## src/rtl/rns_to_binary_mrc.sv

```systemverilog
// ---------------------------------------------------------------------------
// rns_to_binary_mrc
//   Sequential reverse converter for the {7,5,3} residue number system.
//   Turns a residue triple back into a binary integer 0..104 by mixed-radix
//   conversion:  X = a1 + 7*a2 + 35*a3
//     a1 = r1
//     a2 = ((r2 - a1) * inv(7 mod 5)) mod 5,   inv = 3
//     a3 = (((r3 - a1) * inv(7 mod 3) - a2) * inv(5 mod 3)) mod 3,  inv = 1, 2
//   One digit per cycle: IDLE -> MR2 -> MR3 -> SUM -> DONE -> IDLE.
//
// Ports
//   clk        rising-edge clock
//   rst        asynchronous, active-high reset
//   in_valid   residue triple present          in_ready  high only in IDLE
//   r1/r2/r3   residues mod 7 / 5 / 3 (3 bits each, may be out of range)
//   out_valid  result present, held until out_ready
//   out_ready  downstream accepts result
//   out_data   binary result 0..104 (0 on error)
//   out_err    some residue was out of its legal range
// ---------------------------------------------------------------------------
module rns_to_binary_mrc (
    input  logic       clk,
    input  logic       rst,
    input  logic       in_valid,
    output logic       in_ready,
    input  logic [2:0] r1,
    input  logic [2:0] r2,
    input  logic [2:0] r3,
    output logic       out_valid,
    input  logic       out_ready,
    output logic [6:0] out_data,
    output logic       out_err
);

    typedef enum logic [2:0] {IDLE, MR2, MR3, SUM, DONE} state_t;

    typedef struct packed {
        logic [2:0] r1;
        logic [2:0] r2;
        logic [2:0] r3;
    } res_t;

    state_t     state;
    res_t       res_q;
    logic [2:0] a1;
    logic [2:0] a2;
    logic [1:0] a3;
    logic       err_q;

    // Small constant-modulus reducers by conditional subtraction. Every
    // operand fed to them is kept non-negative and below 16.
    function automatic logic [2:0] mod5(input logic [3:0] x);
        logic [3:0] y;
        y = x;
        if (y >= 4'd10) y = y - 4'd10;
        if (y >= 4'd5)  y = y - 4'd5;
        if (y >= 4'd5)  y = y - 4'd5;
        return y[2:0];
    endfunction

    function automatic logic [1:0] mod3(input logic [3:0] x);
        logic [3:0] y;
        y = x;
        if (y >= 4'd9) y = y - 4'd9;
        if (y >= 4'd6) y = y - 4'd6;
        if (y >= 4'd3) y = y - 4'd3;
        return y[1:0];
    endfunction

    // Digit a2: reduce a1 mod 5 first, then add 5 so the difference with r2
    // can never go negative before the final reduction.
    logic [2:0] a1_m5;
    logic [2:0] d2;
    logic [2:0] a2_nxt;

    always_comb begin
        a1_m5  = mod5({1'b0, a1});
        d2     = mod5({1'b0, res_q.r2} + 4'd5 - {1'b0, a1_m5});
        a2_nxt = mod5({1'b0, d2} * 4'd3);
    end

    // Digit a3: same non-negative trick with a bias of 3. inv(7 mod 3)=1 so
    // the first product is just t.
    logic [1:0] a1_m3;
    logic [1:0] a2_m3;
    logic [1:0] t3;
    logic [1:0] u3;
    logic [1:0] a3_nxt;

    always_comb begin
        a1_m3  = mod3({1'b0, a1});
        a2_m3  = mod3({1'b0, a2});
        t3     = mod3({1'b0, res_q.r3} + 4'd3 - {2'b00, a1_m3});
        u3     = mod3({2'b00, t3} + 4'd3 - {2'b00, a2_m3});
        a3_nxt = mod3({2'b00, u3} * 4'd2);
    end

    // Final weighted sum; max 6 + 7*4 + 35*2 = 104 fits in 7 bits.
    logic [6:0] sum_nxt;

    always_comb begin
        sum_nxt = {4'd0, a1} + 7'd7 * {4'd0, a2} + 7'd35 * {5'd0, a3};
    end

    always_ff @(posedge clk or posedge rst) begin
        if (rst) begin
            state     <= IDLE;
            in_ready  <= 1'b1;
            out_valid <= 1'b0;
            out_data  <= 7'd0;
            out_err   <= 1'b0;
            res_q     <= '0;
            a1        <= 3'd0;
            a2        <= 3'd0;
            a3        <= 2'd0;
            err_q     <= 1'b0;
        end else begin
            case (state)
                IDLE: begin
                    if (in_valid && in_ready) begin
                        res_q    <= '{r1: r1, r2: r2, r3: r3};
                        a1       <= r1;
                        err_q    <= (r1 > 3'd6) || (r2 > 3'd4) || (r3 > 3'd2);
                        in_ready <= 1'b0;
                        state    <= MR2;
                    end
                end
                MR2: begin
                    a2    <= a2_nxt;
                    state <= MR3;
                end
                MR3: begin
                    a3    <= a3_nxt;
                    state <= SUM;
                end
                SUM: begin
                    // Errors keep the normal latency, just with a zeroed result.
                    out_data  <= err_q ? 7'd0 : sum_nxt;
                    out_err   <= err_q;
                    out_valid <= 1'b1;
                    state     <= DONE;
                end
                DONE: begin
                    // out_data/out_err keep their value after the handshake.
                    if (out_ready) begin
                        out_valid <= 1'b0;
                        in_ready  <= 1'b1;
                        state     <= IDLE;
                    end
                end
                default: begin
                    state     <= IDLE;
                    in_ready  <= 1'b1;
                    out_valid <= 1'b0;
                end
            endcase
        end
    end

endmodule
```

## config.mk

```make
export PLATFORM = ihp-sg13g2
export DESIGN_NAME = rns_to_binary_mrc
export DESIGN_NICKNAME = d
export VERILOG_FILES = /design/src/rtl/rns_to_binary_mrc.sv
export SDC_FILE = /design/constraint.sdc
export NUM_CORES = 1
export LEC_CHECK = 0
export BUFFER_PORTS_ARGS = -buffer_cell sg13g2_buf_2
export CORE_AREA = 22 22 95 170
export CTS_CLUSTER_SIZE = 8
export DETAILED_ROUTE_END_ITERATION = 12
export DIE_AREA = 0 0 117 192
export GPL_TIMING_DRIVEN = 0
export PLACE_DENSITY = 0.69
export SLEW_MARGIN = 25
export SYNTH_ARGS = -nofsm -noshare
export SYNTH_HDL_FRONTEND = slang
export SYNTH_SLANG_ARGS = --single-unit
```

## constraint.sdc

```tcl
create_clock -name clk -period 4.3 [get_ports clk]
set_clock_uncertainty 0.1 [all_clocks]
set_input_delay 0.86 -clock clk [delete_from_list [all_inputs] [get_ports clk]]
set_output_delay 0.86 -clock clk [all_outputs]
set_load 0.005 [all_outputs]
```

==> results of run 1 <==
-- logic make-up after synthesis --
family / Yosys count / share of synthesized area (%)
flip-flops: 28 / 28.9
multiplexers: 15 / 5.74
AO/OA/AOI/OAI: 99 / 21.0
AND/OR/NAND/NOR: 174 / 32.2
buffers and inverters: 44 / 7.58
XOR/XNOR: 15 / 4.59
-- cell type report --
cell class	count	area share (%)
Sequential cell	28	26.0
Clock buffer	5	2.23
Multi-Input combinational cell	303	57.1
Timing Repair Buffer	52	7.91
Inverter	15	1.58
Buffer	29	5.23
-- layer usage --
layer	GRT usage, %	vias up
Metal2	21.2	1318
Metal5	0	-
Metal4	1.66	0
Metal1	-	1454
Metal3	7.68	187
-- layout by cell type, fill, tap and decap left out --
cell,count
a221oi_1,11
nor4_2,1
nand2_1,50
nor2b_1,8
and2_1,9
nand2b_1,11
or4_1,2
o21ai_1,46
nor3_1,7
or2_1,5
nand3_1,16
a22oi_1,10
nor2_1,37
xnor2_1,8
mux2_1,15
or3_1,2
nand3b_1,5
buf_1,47
nor4_1,4
dfrbpq_1,28
xor2_1,7
and3_1,5
and4_1,3
buf_2,31
inv_1,14
inv_2,1
a21oi_1,27
nand4_1,9
buf_8,8
a21o_1,5
-- worst max-delay path, delay by kind of cell, from the launching register on --
family | cells | cell delay, ns
flip-flops | 1 | 0.20
AND/OR/NAND/NOR | 3 | 0.34
AO/OA/AOI/OAI | 3 | 0.27
buffers and inverters | 6 | 0.90
-- per-stage QoR --
step                      area [um2]  power, uW  hold WS, ns
after floorplan                 4740       1480        0.170
after global placement          4940       1720        0.170
after detailed placement        5160       1810        0.175
after CTS                       5280       1960        0.184
after global routing            5280       2120        0.196
final                           5280       1970        0.179
-- worst max-delay path by stage --
| stage | start | to | slack, ns |
|---|---|---|---|
| final | a1[0] | a2[2] | 2.35 |
| after floorplan | in_valid | a1[1] | 2.56 |
| after detailed placement | in_valid | res_q[0] | 2.18 |
| after global placement | in_valid | res_q[0] | 2.28 |
| after global routing | a1[0] | a2[2] | 2.12 |
| after CTS | in_valid | res_q[0] | 2.34 |
-- flip-flops by register name, indices dropped and copies added (netlist names) --
signal and flops:
out_valid 1, err_q 1, a3 2, state 3, a2 3, out_err 1
out_data 7, in_ready 1, res_q 6, a1 3
-- power breakdown --
| part | internal (uW) | switching, uW | total (uW) |
|---|---|---|---|
| Sequential | 517 | 60.6 | 577 |
| Combinational | 529 | 708 | 1240 |
| Clock | 86.1 | 65.5 | 152 |
==> metrics, run 1 <==
pre-CTS setup slack 2.18 ns; Leakage 0.339 uW; overall via count from detail_route 2959; hold depth 2; clock latency on the worst-skew pair 0.15 ns; Metal3 routed WL 3.61 mm; CTS tree done; share of cells above drive strength 1 9.49%; Highest Signal Layer Metal4; Ys Warns 1; Startpoint Class flop; IO Count 23; Synth top area share 28.9%; Post-DP HPWL 9.32 mm; total negative setup slack 0 ns; # rows 38; post-DR vias/cell 6.85; Cell Area, Synth 4740 um2; Reg clk slew, reported paths 0.03 ns; post-route ant nets 0; Layout area overhead 11.3%; Syn Nets 388; WL Metal4 1.72 mm; worst-path cell chain buf_2 -> buf_1 -> buf_2 -> buf_1 -> buf_1 -> buf_1 -> nor2_1 -> nor2_1 -> a221oi_1 -> o21ai_1 -> nand3_1 -> o21ai_1; final slew viol count 0; GRT Overall Usage 7.10%; first-pass GRT wire length 17.6 mm; CTS buffer count 5; syn_area_per_cell 12.6 um2; final std cells w/o fill 432; RR Endpoint a2[2]; max-fanout violation count 0; clock tree root driver cell buf_8; type of destination of the critical path flop; most instantiated cells after synthesis 50 x nand2_1, 46 x o21ai_1, 37 x nor2_1; Initial DRC Count 260; TritonRoute pass-1 iters 4; largest net degree at the start of global routing 9; Crit Path Max Fanout 8; Final Hold Viols 0; Placer Congestion 0.491; Metal2 WL 5.94 mm; vias in the first global route 2624; Post-route DRC 0; area of the core 10400 um2; hold endpoint out_data[2]; kind of critical path reg -> reg; Pwr Density 373 nW/um2; Worst path max stage delay 0.20 ns; outcome completed; RSZ-0062 raised after global routing false; register area share after synthesis 28.9%; Post-CTS Resized 0; CP most frequent cell buf_1; DIE HEIGHT 192 um; Worst VDD drop 2880 uV; GRT overflow 0; Mapped Cells 375; Initial Utilization 45.6%; min Tclk post-route 1.95 ns; flops & latches, synth 28; MaxCap Viol Count 0; setup violators final 0; Slew Limit Headroom 82.0%; Max Fclk 512 MHz; area leader, netlist dfrbpq_1; fin util 50.7%; DRT Wirelength 11.3 mm; DR WL/cell 26.1 um; Hold Path Class reg -> reg; prevailing post-synth register cell dfrbpq_1; setup bufs post-CTS 0; synth top area cells dfrbpq_1 29%, o21ai_1 8.8%, nand2_1 7.7%; most frequent cell after synthesis nand2_1; reg2reg start a1[0]; hold_buf cts 0; R2R Setup Slk 2.35 ns; Port Buffer Count 22; post-route worst setup slack 2.35 ns; DIE WIDTH 117 um; Max clock buf depth 2; Slowest cell on crit path dfrbpq_1; Crit path required time 4.21 ns; slew of the pin with the lowest slew margin 0.451 ns; Hold Path Origin out_data[2]; Register-to-Register Path Depth 12; Final Net Count 447; area of the multi-input gates 3010 um2; placed instance count 427; initial antenna violation count 0; WP data arrival 1.87 ns; Die Area 22500 um2; FF+latch area 1370 um2; H-tree depth 2; n_diodes 0; FILL cells 647; post-synth cell types 30; TAP cells 0; clk sinks 28; Final Cycle Share 45.4%
(Power assumes the default switching activity.)
==> run 2: changes to the inputs <==
Settings changed: PLACE_DENSITY 0.69 to 0.71.
Clock period 4.3 ns to 1.7 ns, I/O delays scaled along.
==> run 2 against run 1 <==
  * Via count grew 1.5%
  * Fmax grew 19%
  * Critical path depth shrank 2
  * Largest cell class unchanged
  * Largest power group unchanged
==> metrics, run 2 (synthesis results as in run 1) <==
Internal 3000 uW; post-DR vias/cell 6.81; Top delay family on crit path buffers and inverters; Worst path max stage delay 0.22 ns; Slowest cell on crit path dfrbpq_2; FF+latch area 1380 um2; Top reg by flops out_data; clock latency on the worst-skew pair 0.15 ns; largest net degree at the start of global routing 9; Hold WS 0.178 ns; CP Buf/Inv Count 3; Reg clk slew, reported paths 0.03 ns; Metal2 WL 5.90 mm; area of the core 10400 um2; Post-DP HPWL 9.29 mm; GRT overflow 0; Final Net Count 456; Psw 2160 uW; Clk network pwr share 7.2%; DIE WIDTH 117 um; IO Count 23; DR WL/cell 25.6 um; Final Hold Viols 0; H-tree depth 2; Logic pwr share 64.4%; hold_buf cts 0; Slew Limit Headroom 82.0%; Metal3 routed WL 3.62 mm; Max clock buf depth 2; Post-route DRC 0; Max Fclk 608 MHz; post-route cell area 5440 um2; GRT Overall Usage 7.00%; first-pass GRT wire length 17.4 mm; Crit Path Max Fanout 8; Cell Area, Placed 5160 um2; initial antenna violation count 0; total negative setup slack 0 ns; overall via count from detail_route 3004; n_diodes 0; most frequent cells in the layout 50 x nand2_1, 46 x o21ai_1, 42 x buf_2, 38 x buf_1, 34 x nor2_1; DRT Wirelength 11.3 mm; fin util 52.2%; Port Buffer Count 22; CTS buffer count 5; Hold Path Class reg -> reg; worst-path cell chain buf_8 -> buf_2 -> xor2_1 -> nand4_1 -> o21ai_1 -> nand3_1 -> buf_2 -> a221oi_1 -> nand3_1 -> o21ai_1; outcome completed; slew of the pin with the lowest slew margin 0.451 ns; most common cell after layout, fill and taps aside nand2_1; Initial DRC Count 225; Seq pwr share 28.4%; WL Metal4 1.80 mm; switch share 41.8%; area of the multi-input gates 3020 um2; type of destination of the critical path flop; clk sinks 28; WP data arrival 1.56 ns; min Tclk post-route 1.65 ns; Pwr Density 949 nW/um2; MaxCap Viol Count 0; Placer Congestion 0.497; TritonRoute pass-1 iters 4; flip-flop count of the largest register after layout 7; final slew viol count 0; vias in the first global route 2714; RSZ-0062 raised after global routing true; Worst VDD drop 8800 uV; Layout area overhead 14.6%; # rows 38; Highest Signal Layer Metal4; Die Area 22500 um2; kind of critical path reg -> reg; FILL cells 654; post-route ant nets 0; clock tree root driver cell buf_8; Crit path required time 1.62 ns; TAP cells 0; max-fanout violation count 0; setup violators final 0; Leakage 0.330 uW; CTS tree done; Initial Utilization 45.6%; Final Cycle Share 96.8%; share of cells above drive strength 1 15.0%; DIE HEIGHT 192 um; biggest regs out_data: 7 flops, res_q: 6 flops; Startpoint Class flop
## run 2: cell count changes in the layout (fill, tap and decap cells not counted), sizes merged
cell,previous run,this run
buf,86,95
## run 2: stage by stage
stage | worst slack [ns] | power [uW] | cells
4_1_cts | 0.0188 | 5010 | 436
3_5_place_dp | -0.212 | 4560 | 427
5_1_grt | -0.0243 | 5530 | 441
3_3_place_gp | 0.0579 | 4340 | 397
2_1_floorplan | 0.239 | 3750 | 375
6_report | 0.0550 | 5160 | 441
## run 2: path summary, 6_finish.rpt
check | from | end | slack [ns] | cells past startpoint
min in group asynchronous | rst | state[1] | 0.53 | 3
max | a2[1] | out_data[4] | 0.05 | 10
max reg2reg | a2[1] | out_data[4] | 0.05 | 10
min | out_data[1] | out_data[1] | 0.18 | 2
max in group asynchronous | rst | a2[0] | 0.38 | 5
min reg2reg | out_data[1] | out_data[1] | 0.18 | 2
## run 2: power by group through the flow
stage          clock network, uW  logic, uW  registers, uW
6_report                     372       3320           1470
5_1_grt                      404       3630           1490
4_1_cts                      379       3170           1460
3_5_place_dp                   0       3090           1470
3_3_place_gp                   0       2890           1460
2_1_floorplan                  0       2320           1430
## run 2: layout make-up
class,count,share of cell area (%)
multi-input combinational,303,55.6
buffer,29,5.17
clock buffer,5,2.17
timing repair buffer,61,10.1
inverter,15,1.64
sequential,28,25.3
## run 2: worst reg2reg max path, delay by kind of cell, from the launching register on
family	cells	stage delay [ns]
and+or+nand+nor	3	0.35
AOI/OAI and AO/OA	3	0.35
buffers and inverters	3	0.35
xor gates and xnor gates	1	0.15
DFF	1	0.22
## run 2: layer usage
metal   GRT usage (%)  up-vias
Metal1              -     1475
Metal2           20.4     1332
Metal3           7.57      197
Metal4           2.15        0
Metal5              0        -
## run 2: timing repair
action                     CTS  global route
setup endpoints to repair    8             9
pin swaps                    3             7
resized for setup           12            20
setup buffers                4             6
==> run 3: changes to the inputs <==
Settings changed: PLACE_DENSITY 0.71 to 0.69.
Clock period 1.7 ns to 1.95 ns, I/O delays scaled along.
==> run 3 against run 2 <==
  * Sequential power fell by 14%
  * Critical path depth did not move
  * Highest routed layer unchanged
  * Clock-buffer cell count unchanged
  * Total power fell by 15%
  * Wire length is essentially flat
  * First-iteration DRC count increased by 37%
==> metrics, run 3 (synthesis results as in run 1) <==
outcome completed; H-tree depth 2; Cell Area, Placed 5160 um2; kind of critical path reg -> reg; DIE WIDTH 117 um; vias in the first global route 2624; Internal 2520 uW; largest net degree at the start of global routing 9; DRT Wirelength 11.3 mm; post-route cell area 5310 um2; Placer Congestion 0.491; area of the core 10400 um2; # rows 38; Post-route DRC 0; GRT overflow 0; first-pass GRT wire length 17.6 mm; Reg clk slew, reported paths 0.03 ns; Clk network pwr share 7.6%; WL Metal4 1.59 mm; setup violators final 0; post-route ant nets 0; GRT Overall Usage 7.10%; post-DR vias/cell 6.85; DR WL/cell 26.1 um; MaxCap Viol Count 0; WP data arrival 1.75 ns; Final Cycle Share 94.1%; CTS tree done; share of cells above drive strength 1 10.6%; Worst VDD drop 6330 uV; reg2reg start a2[1]; Max clock buf depth 2; Pwr Density 826 nW/um2; Slew Limit Headroom 81.9%; TritonRoute pass-1 iters 5; Leakage 0.338 uW; launch point of the worst path a2[1]; TAP cells 0; most common cell after layout, fill and taps aside nand2_1; FILL cells 642; Metal2 WL 6.11 mm; Highest Signal Layer Metal4; clk sinks 28; Die Area 22500 um2; flip-flop count of the largest register after layout 7; Initial Utilization 45.6%; Startpoint Class flop; FF+latch area 1370 um2; final slew viol count 0; Psw 1870 uW; hold_buf cts 0; clock tree root driver cell buf_8; Metal3 routed WL 3.61 mm; Crit Path Max Fanout 8; Initial DRC Count 309; max-fanout violation count 0; slew of the pin with the lowest slew margin 0.453 ns; RSZ-0062 raised after global routing false; Layout area overhead 11.9%; switch share 42.6%; Port Buffer Count 22; Crit path required time 1.87 ns; clock latency on the worst-skew pair 0.15 ns; initial antenna violation count 0; total negative setup slack 0 ns; overall via count from detail_route 2975; type of destination of the critical path flop; DIE HEIGHT 192 um; Final Net Count 449; Max Fclk 545 MHz; Top reg by flops out_data; IO Count 23; area of the multi-input gates 3010 um2; Post-DP HPWL 9.32 mm; min Tclk post-route 1.84 ns; Seq pwr share 29.1%; Logic pwr share 63.3%; Hold Path Class reg -> reg; CTS buffer count 5; biggest regs out_data: 7 flops, res_q: 6 flops; most frequent cells in the layout 50 x nand2_1, 46 x o21ai_1, 45 x buf_1, 37 x nor2_1, 35 x buf_2; n_diodes 0; Final Hold Viols 0; Hold Path Origin out_data[2]
## run 3: changes by cell type in the layout (fill, tap and decap cells not counted), sizes merged
| cell | change |
|---|---|
| buf | -7 |
## run 3: final cells by class
cell class	count	share of cell area, %
plain buffers	29	5.20
clock buffers	5	2.22
inverters	15	1.68
multi-input cells	303	56.8
flip-flops and latches	28	25.9
repair buffers	54	8.28
## run 3: critical path: stages (launching register included)
cell and delay, ns:
dfrbpq_1 0.26, buf_8 0.12, buf_1 0.18, xor2_1 0.19, nand4_1 0.19, o21ai_1 0.11
nand3_1 0.11, buf_2 0.13, a221oi_1 0.15, nand3_1 0.09, o21ai_1 0.09
## run 3: what timing repair did
| action | CTS | global route |
|---|---|---|
| pin swaps | 0 | 1 |
| resized for setup | 1 | 5 |
| setup buffers | 0 | 2 |
| gates cloned | 0 | 0 |
| setup endpoints to repair | 1 | 5 |
## run 3: stage by stage
stage          worst slack, ns  util [%]  power, uW  hold WS (ns)  cells
6_report                 0.115      51.0       4380         0.179    434
5_1_grt                0.00443      51.0       4710         0.196    434
4_1_cts                0.00882      50.7       4330         0.184    432
3_5_place_dp           0.00763      49.6       3980         0.175    427
3_3_place_gp             0.303      47.5       3800         0.170    397
2_1_floorplan            0.489         -       3270         0.170    375
## run 3: worst paths after layout
path                               end  slack (ns)  depth (start not counted)
max                        out_data[4]        0.11                         10
min in group asynchronous  out_data[5]        0.57                          3
max reg2reg                out_data[4]        0.11                         10
min                        out_data[2]        0.18                          2
min reg2reg                out_data[2]        0.18                          2
max in group asynchronous        a2[0]        0.59                          5
## run 3: power by group through the flow
| stage | clock network (uW) | registers [uW] | logic, uW |
|---|---|---|---|
| after global placement | 0 | 1270 | 2520 |
| after detailed placement | 0 | 1280 | 2700 |
| after CTS | 341 | 1270 | 2710 |
| after floorplan | 0 | 1240 | 2030 |
| after global routing | 360 | 1300 | 3050 |
| final | 334 | 1270 | 2780 |
## run 3: per-layer routing
layer,up-vias,global-route usage (%)
Metal1,1458,-
Metal2,1326,21.2
Metal3,191,7.68
Metal4,0,1.66
Metal5,-,0
